## config.mk

```make
export PLATFORM = ihp-sg13g2
export DESIGN_NAME = elevator_car_ctrl
export DESIGN_NICKNAME = d
export VERILOG_FILES = /design/src/rtl/elevator_car_ctrl.sv
export SDC_FILE = /design/constraint.sdc
export NUM_CORES = 1
export LEC_CHECK = 0
export BUFFER_PORTS_ARGS = -buffer_cell sg13g2_buf_2
export CAP_MARGIN = 15
export CELL_PAD_IN_SITES_DETAIL_PLACEMENT = 1
export CELL_PAD_IN_SITES_GLOBAL_PLACEMENT = 1
export CORE_MARGIN = 20
export CORE_UTILIZATION = 42
export DETAILED_ROUTE_END_ITERATION = 6
export MAX_ROUTING_LAYER = Metal4
export PLACE_DENSITY = 0.82
export SYNTH_ARGS = -nofsm -noshare
export SYNTH_HDL_FRONTEND = slang
export SYNTH_SLANG_ARGS = --single-unit
```

## constraint.sdc

```tcl
create_clock -name clk -period 1.45 [get_ports clk]
set_input_delay 0.145 -clock clk [delete_from_list [all_inputs] [get_ports clk]]
set_output_delay 0.145 -clock clk [all_outputs]
set_load 0.02 [all_outputs]
```

## src/rtl/elevator_car_ctrl.sv

```systemverilog
// SCAN-scheduled elevator car: steps floor by floor, sequences the door and
// returns a one-cycle clear pulse for every floor it services.
module elevator_car_ctrl #(
    parameter int NUM_FLOORS        = 8,
    parameter int FLOOR_BITS        = 3,
    parameter int TRAVEL_CYCLES     = 4,
    parameter int DOOR_OPEN_CYCLES  = 6,
    parameter int DOOR_CLOSE_CYCLES = 2
) (
    input  logic                  clk,
    input  logic                  rst,
    input  logic [NUM_FLOORS-1:0] requests,
    input  logic                  emergency_stop,
    output logic [NUM_FLOORS-1:0] clear_req,
    output logic [FLOOR_BITS-1:0] current_floor,
    output logic [1:0]            door,
    output logic                  up,
    output logic                  down,
    output logic                  idle,
    output logic                  estop
);

    localparam int TMAX_A = (TRAVEL_CYCLES > DOOR_OPEN_CYCLES) ? TRAVEL_CYCLES : DOOR_OPEN_CYCLES;
    localparam int TMAX   = (TMAX_A > DOOR_CLOSE_CYCLES) ? TMAX_A : DOOR_CLOSE_CYCLES;
    localparam int TW     = $clog2(TMAX + 1);

    localparam logic [TW-1:0]         TRAVEL_LOAD = TW'(TRAVEL_CYCLES);
    localparam logic [TW-1:0]         OPEN_LOAD   = TW'(DOOR_OPEN_CYCLES);
    localparam logic [TW-1:0]         CLOSE_LOAD  = TW'(DOOR_CLOSE_CYCLES);
    localparam logic [TW-1:0]         TIMER_LAST  = TW'(1);
    localparam logic [FLOOR_BITS-1:0] TOP_FLOOR   = FLOOR_BITS'(NUM_FLOORS - 1);

    localparam logic [1:0] DOOR_CLOSED  = 2'b00;
    localparam logic [1:0] DOOR_OPENED  = 2'b01;
    localparam logic [1:0] DOOR_CLOSING = 2'b10;

    typedef enum logic [2:0] {
        S_IDLE,
        S_MOVE,
        S_DOOR_OPEN,
        S_DOOR_CLOSE,
        S_ESTOP
    } state_t;

    state_t                  state_q, state_d;
    state_t                  prior_q, prior_d;
    logic                    dir_up_q, dir_up_d;
    logic [FLOOR_BITS-1:0]   floor_q, floor_d;
    logic [TW-1:0]           timer_q, timer_d;
    logic [NUM_FLOORS-1:0]   clear_q, clear_d;
    logic [1:0]              door_q, door_d;
    logic                    up_q, up_d;
    logic                    down_q, down_d;
    logic                    idle_q, idle_d;
    logic                    estop_q, estop_d;

    logic                    here, ahead, behind;
    logic                    at_end, step_dir, here_step, ahead_step;
    logic [FLOOR_BITS-1:0]   step_floor;

    function automatic logic [NUM_FLOORS-1:0] onehot(input logic [FLOOR_BITS-1:0] f);
        onehot    = '0;
        onehot[f] = 1'b1;
    endfunction

    function automatic logic pending_beyond(input logic [NUM_FLOORS-1:0] req,
                                            input logic [FLOOR_BITS-1:0] f,
                                            input logic                  toward_up);
        pending_beyond = 1'b0;
        for (int i = 0; i < NUM_FLOORS; i++) begin
            if (req[i] && (toward_up ? (i > int'(f)) : (i < int'(f))))
                pending_beyond = 1'b1;
        end
    endfunction

    assign here   = requests[floor_q];
    assign ahead  = pending_beyond(requests, floor_q, dir_up_q);
    assign behind = pending_beyond(requests, floor_q, ~dir_up_q);

    // A step that would leave the shaft turns the car around in place instead.
    assign at_end     = dir_up_q ? (floor_q == TOP_FLOOR) : (floor_q == '0);
    assign step_dir   = at_end ? ~dir_up_q : dir_up_q;
    assign step_floor = at_end ? floor_q : (dir_up_q ? floor_q + 1'b1 : floor_q - 1'b1);
    assign here_step  = requests[step_floor];
    assign ahead_step = pending_beyond(requests, step_floor, step_dir);

    always_comb begin
        state_d  = state_q;
        prior_d  = prior_q;
        dir_up_d = dir_up_q;
        floor_d  = floor_q;
        timer_d  = timer_q;
        clear_d  = '0;

        if (emergency_stop) begin
            state_d = S_ESTOP;
            if (state_q != S_ESTOP)
                prior_d = state_q;
        end else begin
            case (state_q)
                S_IDLE: begin
                    if (here) begin
                        state_d = S_DOOR_OPEN;
                        timer_d = OPEN_LOAD;
                        clear_d = onehot(floor_q);
                    end else if (ahead || behind) begin
                        state_d  = S_MOVE;
                        timer_d  = TRAVEL_LOAD;
                        dir_up_d = ahead ? dir_up_q : ~dir_up_q;
                    end
                end
                S_MOVE: begin
                    if (timer_q == TIMER_LAST) begin
                        floor_d  = step_floor;
                        dir_up_d = step_dir;
                        if (here_step) begin
                            state_d = S_DOOR_OPEN;
                            timer_d = OPEN_LOAD;
                            clear_d = onehot(step_floor);
                        end else if (ahead_step) begin
                            timer_d = TRAVEL_LOAD;
                        end else begin
                            state_d = S_IDLE;
                        end
                    end else begin
                        timer_d = timer_q - 1'b1;
                    end
                end
                S_DOOR_OPEN: begin
                    // The request that opened the door is still visible during its own clear pulse.
                    if (here && !clear_q[floor_q]) begin
                        timer_d = OPEN_LOAD;
                        clear_d = onehot(floor_q);
                    end else if (timer_q == TIMER_LAST) begin
                        state_d = S_DOOR_CLOSE;
                        timer_d = CLOSE_LOAD;
                    end else begin
                        timer_d = timer_q - 1'b1;
                    end
                end
                S_DOOR_CLOSE: begin
                    if (here) begin
                        state_d = S_DOOR_OPEN;
                        timer_d = OPEN_LOAD;
                        clear_d = onehot(floor_q);
                    end else if (timer_q == TIMER_LAST) begin
                        if (ahead || behind) begin
                            state_d  = S_MOVE;
                            timer_d  = TRAVEL_LOAD;
                            dir_up_d = ahead ? dir_up_q : ~dir_up_q;
                        end else begin
                            state_d = S_IDLE;
                        end
                    end else begin
                        timer_d = timer_q - 1'b1;
                    end
                end
                S_ESTOP: begin
                    case (prior_q)
                        S_MOVE: state_d = S_MOVE;
                        S_DOOR_OPEN, S_DOOR_CLOSE: begin
                            state_d = S_DOOR_OPEN;
                            timer_d = OPEN_LOAD;
                        end
                        default: state_d = S_IDLE;
                    endcase
                end
                default: state_d = S_IDLE;
            endcase
        end

        case (state_d)
            S_DOOR_OPEN:  door_d = DOOR_OPENED;
            S_DOOR_CLOSE: door_d = DOOR_CLOSING;
            S_ESTOP:      door_d = door_q;
            default:      door_d = DOOR_CLOSED;
        endcase
        up_d    = (state_d == S_MOVE) && dir_up_d;
        down_d  = (state_d == S_MOVE) && !dir_up_d;
        idle_d  = (state_d == S_IDLE);
        estop_d = (state_d == S_ESTOP);
    end

    always_ff @(posedge clk or negedge rst) begin
        if (!rst) begin
            state_q  <= S_IDLE;
            prior_q  <= S_IDLE;
            dir_up_q <= 1'b1;
            floor_q  <= '0;
            timer_q  <= '0;
            clear_q  <= '0;
            door_q   <= DOOR_CLOSED;
            up_q     <= 1'b0;
            down_q   <= 1'b0;
            idle_q   <= 1'b1;
            estop_q  <= 1'b0;
        end else begin
            state_q  <= state_d;
            prior_q  <= prior_d;
            dir_up_q <= dir_up_d;
            floor_q  <= floor_d;
            timer_q  <= timer_d;
            clear_q  <= clear_d;
            door_q   <= door_d;
            up_q     <= up_d;
            down_q   <= down_d;
            idle_q   <= idle_d;
            estop_q  <= estop_d;
        end
    end

    assign clear_req     = clear_q;
    assign current_floor = floor_q;
    assign door          = door_q;
    assign up            = up_q;
    assign down          = down_q;
    assign idle          = idle_q;
    assign estop         = estop_q;

endmodule
```

==> impl_metrics.ini, run 1 <==
[run_status]
status = complete, but fails checks
violations = negative setup slack

[timing]
rsz0062_at_grt = true
setup_ws_ns = -0.571
relSlewSlack_pct = 89.4
layout_min_cycle_time_ns = 2.02
skew_ns = 0.0124
fin_setup_tns_ns = -8.47
fin_crit_sh_pct = 139
tightest_slew_ns = 0.266
max_freq_mhz = 495
setup_viol = 19
hold_viol_final = 0
slew_viol_final = 0
drv_fanout = 0
hold_ws_ns = 0.184

[logic_synthesis]
synth.avg_cell_area_um2 = 13.0
syn_area_um2 = 4280
yosys_warnings = 1
syn_nets = 341
synth-seq-area-share_pct = 29.8
synth.distinct_cells = 32
synthFlopType = dfrbpq_1
yosys_register_bits = 26
netlist_instances = 330

[global_route]
grt_overflow = 0
grt_max_degree = 9
grt_first_pass_wirelength_um = 23000
grt_pass1_vias = 3286
grt_usage_pct = 14.3
antenna_found_initial = 0

[pwr]
totalPowerFinal_mw = 2.70
ir_worst_vdd_mv = 3.72
p_per_area_nw_per_um2 = 481
leakage_nw = 211

[route]
drtIter0Drc = 370
first_pass_iters = 5
remaining_drc_errors = 0
viasPerCell = 7.32
drtAntennaViolNets = 0
wire_per_inst_um = 35.8
vias = 3478
wirelength_um = 17000

[final_layout]
antenna_cells = 0
num-nets-final = 486
fillers = 708
fin_cells = 475
drive_gt1_share_pct = 21.7
area_growth_pct = 31.4

[floorplan]
ioPinCount = 28
fp.dieH_um = 141
taps = 0
rows = 25
core_um2 = 9480
start_util_pct = 45.1
die_w_um = 141
die_area_um2 = 19900

[worst_setup_path]
cp_common_cell = buf_2
cpMaxStageDelayCell = a221oi_1
crit_arrival_ns = 2.12
cp-end-kind = register
critPathMaxStageDelay_ns = 0.26
critPathKind = register to register
crit_fanout = 6
start_kind = register
path_buf_inv = 6
cpLargestDelayFamily = buffers and inverters
crit_chain = buf_8 > mux2_1 > mux2_1 > a221oi_1 > buf_2 > buf_1 > o21ai_1 > a21o_1 > a21oi_2 > nand4_1 > buf_2 > buf_2 > inv_2 > nor3_2
crit_required_ns = 1.55

[clocking]
cts_buffers = 5
path_clk_slew_ns = 0.05
clock_sinks = 26
cts_max_path_buffers = 2
clock-root-buffer = buf_4
cts_tree = done
htreeDepth = 2
clk_latency_ns = 0.22

[flow_run]
max_cap_viol_count = 0

[place]
port-buffer-count = 27
routabilityCongestion = 0.603
dp.cells = 430
dp_slack_ns = -0.258
dpl.hpwl_um = 9500

[hold_path]
worstHoldPathType = input pin to asynchronous set/reset pin
## synth_stat cells, types with 9 or more instances
cell | number | area (um2)
a21oi_1 | 34 | 308
a221oi_1 | 11 | 160
a22oi_1 | 19 | 206
and2_1 | 9 | 81.6
buf_1 | 13 | 94.3
buf_2 | 11 | 99.8
dfrbpq_1 | 26 | 1270
inv_1 | 17 | 92.5
mux2_1 | 14 | 254
nand2_1 | 28 | 203
nand2b_1 | 15 | 136
nand4_1 | 9 | 98.0
nor2_1 | 28 | 203
nor2b_1 | 16 | 145
nor3_1 | 12 | 109
o21ai_1 | 29 | 263
## kinds of logic (layout without fill, tap and decap cells)
family,Yosys count,count (layout),synth area share (%)
buffers and inverters,45,190,9.72
AOI/OAI and AO/OA,101,101,24.4
xor gates and xnor gates,3,3,1.02
muxes,14,14,5.94
and+or+nand+nor,141,141,29.2
DFF,26,26,29.8
## final timing paths
path | slack, ns | end | cells after the start | from
worst max-delay path | -0.57 | up$_DFF_PN0_ | 14 | current_floor[1]$_DFFE_PN0P_
worst min-delay path | 0.18 | clear_req[3]$_DFF_PN0_ | 1 | rst
worst max register to register | -0.57 | up$_DFF_PN0_ | 14 | current_floor[1]$_DFFE_PN0P_
worst min register to register | 0.33 | door[1]$_DFFE_PN0N_ | 2 | door[1]$_DFFE_PN0N_
max in group asynchronous | 0.93 | clear_req[1]$_DFF_PN0_ | 2 | rst
min in group clk | 0.33 | current_floor[0]$_DFFE_PN0P_ | 4 | emergency_stop
## where the power goes
group,total [mW],switching [mW],internal [mW]
registers,1.17,0.0755,1.09
logic,1.21,0.716,0.494
clock network,0.325,0.192,0.133
## routing by layer
metal	track usage (%)	vias to the layer above	wire, um
Metal1	-	1477	-
Metal2	28.1	1692	8180
Metal3	13.7	309	6600
Metal4	1.50	0	2240
Metal5	-	-	0
## worst register-to-register path, stage delays in order (launching register included)
cell,delay (ns)
dfrbpq_2,0.24
buf_8,0.10
mux2_1,0.18
mux2_1,0.15
a221oi_1,0.26
buf_2,0.19
buf_1,0.09
o21ai_1,0.07
a21o_1,0.14
a21oi_2,0.07
nand4_1,0.13
buf_2,0.12
buf_2,0.09
inv_2,0.04
nor3_2,0.03
## stage by stage
stage / util (%) / instance area [um2]
final: 59.3 / 5620
after global routing: 59.3 / 5620
after CTS: 56.9 / 5400
after detailed placement: 53.0 / 5030
after global placement: 53.0 / 5030
after floorplan: - / 4290
## placed cells by master (no fill, tap or decap), drive strengths merged
cell / n
a21o: 7
inv: 19
and2: 9
a21oi: 35
a22oi: 19
and4: 1
or2: 7
dfrbpq: 26
mux2: 14
nor2b: 17
buf: 171
xnor2: 2
a221oi: 11
nand3b: 2
nor3: 12
xor2: 1
nand2: 28
nor2: 28
nand2b: 16
nor4: 5
o21ai: 29
nand3: 7
nand4: 9
## final cells by class
cell class                      count  area (um2)  share of cell area (%)
Clock buffer                        5        72.6                    1.29
Clock inverter                      2        10.9                   0.194
Inverter                           17        94.3                    1.68
Multi-Input combinational cell    259        2730                    48.6
Sequential cell                    26        1280                    22.8
Timing Repair Buffer              166        1430                    25.4
## registers in the layout, summed over array words and instances (netlist names)
register and count:
timer_q 3, down 1, up 1, dir_up_q 1, clear_req 8, door 2
prior_q 3, idle 1, estop 1, current_floor 3, state_q 2
## repair_timing
| action | 4_1_cts | 5_1_grt |
|---|---|---|
| gates resized for setup | 24 | 22 |
| cloned | 0 | 0 |
| setup endpoints to repair | 19 | 22 |
| setup buffers | 20 | 23 |
| pin swaps | 20 | 24 |
| hold buffers | 0 | 0 |
No activity file was read; power rests on OpenSTA's default activity.
==> inputs of run 2 (changes only) <==
Settings changed: CORE_ASPECT_RATIO from default to 1.2.
==> run 2 against run 1 <==
Against the previous run:
- the flow still finishes with violations (negative setup slack)
- critical path depth did not move
- fmax rose by 9.1%
- hold slack got worse by 0.0068 ns
- critical path type unchanged
- critical endpoint unchanged
- largest power group is now sequential cells
==> impl_metrics.ini, run 2 (synthesis results as in run 1) <==
[final_layout]
layout_commonest_cell = buf_1
antenna_cells = 0
area_growth_pct = 32.7
fillers = 739
fin_cells = 475
drive_gt1_share_pct = 23.4
num-nets-final = 485
layout_common_cells = 95 x buf_1, 57 x buf_2, 29 x o21ai_1, 29 x a21oi_1, 26 x nor2_1
largest_reg_flops = 8

[route]
wirelength_um = 15400
drtIter0Drc = 424
drtAntennaViolNets = 0
viasPerCell = 6.93
wire_per_inst_um = 32.3
first_pass_iters = 4
vias = 3293
remaining_drc_errors = 0

[floorplan]
ioPinCount = 28
core_um2 = 9700
die_area_um2 = 19900
fp.dieH_um = 151
die_w_um = 132
start_util_pct = 44.1
rows = 28
taps = 0

[timing]
setup_viol = 19
layout_min_cycle_time_ns = 1.85
setup_ws_ns = -0.402
skew_ns = 0.00315
max_freq_mhz = 540
relSlewSlack_pct = 86.2
tightest_slew_ns = 0.346
fin_crit_sh_pct = 128
slew_viol_final = 0
drv_fanout = 0
rsz0062_at_grt = true
hold_viol_final = 0
fin_setup_tns_ns = -5.82

[clocking]
htreeDepth = 2
clock_sinks = 26
cts_buffers = 5
cts_tree = done
cts_hold_buf = 0
clock-root-buffer = buf_4
cts_max_path_buffers = 2
path_clk_slew_ns = 0.06
clk_latency_ns = 0.20

[global_route]
grt_overflow = 0
antenna_found_initial = 0
grt_pass1_vias = 2998
grt_first_pass_wirelength_um = 20600
grt_max_degree = 9
grt_usage_pct = 13.0

[run_status]
status = complete, but fails checks
violations = negative setup slack

[worst_setup_path]
path_buf_inv = 7
critPathKind = register to register
cp-end-kind = register
crit_required_ns = 1.53
cpMaxStageDelayCell = dfrbpq_2
crit_arrival_ns = 1.93
cpLargestDelayFamily = buffers and inverters
crit_chain = buf_1 > inv_2 > buf_8 > nor2_1 > a221oi_1 > nor4_2 > buf_1 > nor2b_2 > buf_1 > nand4_1 > nand4_1 > buf_2 > inv_2 > nor3_2
crit_fanout = 5
cp_common_cell = buf_1
start_kind = register
critPathMaxStageDelay_ns = 0.24

[flow_run]
max_cap_viol_count = 0

[hold_path]
worstHoldPathType = input pin to asynchronous set/reset pin

[pwr]
leakage_nw = 222
p_per_area_nw_per_um2 = 465
ir_worst_vdd_mv = 7.32

[place]
dp.cells = 438
dp_slack_ns = -0.341
dpl.hpwl_um = 9300
port-buffer-count = 27
routabilityCongestion = 0.588
## run 2: worst paths after layout
| path | start | endpoint | slack [ns] | depth (start not counted) |
|---|---|---|---|---|
| hold reg to reg | door[0]$_DFFE_PN0N_ | door[0]$_DFFE_PN0N_ | 0.32 | 1 |
| max in group asynchronous | rst | state_q[0]$_DFF_PN0_ | 0.98 | 2 |
| min in group clk | door[0]$_DFFE_PN0N_ | door[0]$_DFFE_PN0N_ | 0.32 | 1 |
| hold / removal | rst | clear_req[0]$_DFF_PN0_ | 0.18 | 1 |
| setup / recovery | current_floor[2]$_DFFE_PN0P_ | up$_DFF_PN0_ | -0.40 | 14 |
| setup reg to reg | current_floor[2]$_DFFE_PN0P_ | up$_DFF_PN0_ | -0.40 | 14 |
## run 2: layer usage
layer / vias to the layer above / track usage (%) / wire length, um
Metal4: 0 / 0.977 / 1580
Metal1: 1479 / - / -
Metal5: - / - / 0
Metal2: 1595 / 26.8 / 8260
Metal3: 219 / 11.7 / 5520
## run 2: final cells by class
cell class              count  area [um2]  area share (%)
clock buffers               6        79.8            1.41
clock inverters             2        10.9           0.192
inverters                  17        96.2            1.69
multi-input cells         259        2710            47.7
flip-flops and latches     26        1280            22.6
repair buffers            165        1500            26.5
## run 2: power breakdown
part / switching (mW) / internal (mW)
combinational: 0.652 / 0.502
clock: 0.182 / 0.140
sequential: 0.0682 / 1.09
## run 2: timing repair
item | in CTS | in global routing
pin swaps | 29 | 8
resized for setup | 27 | 23
setup buffers | 15 | 18
hold endpoints to repair | 0 | 0
setup endpoints to repair | 19 | 19
cloned | 0 | 0
## run 2: stage by stage
| stage | area, um2 | util [%] | total power [mW] | hold WS (ns) |
|---|---|---|---|---|
| after floorplan | 4290 | - | 1.72 | 0.177 |
| after global placement | 5110 | 52.7 | 2.04 | 0.280 |
| after detailed placement | 5110 | 52.7 | 2.08 | 0.286 |
| after CTS | 5440 | 56.0 | 2.43 | 0.176 |
| after global routing | 5680 | 58.5 | 2.75 | 0.166 |
| final | 5680 | 58.5 | 2.64 | 0.177 |
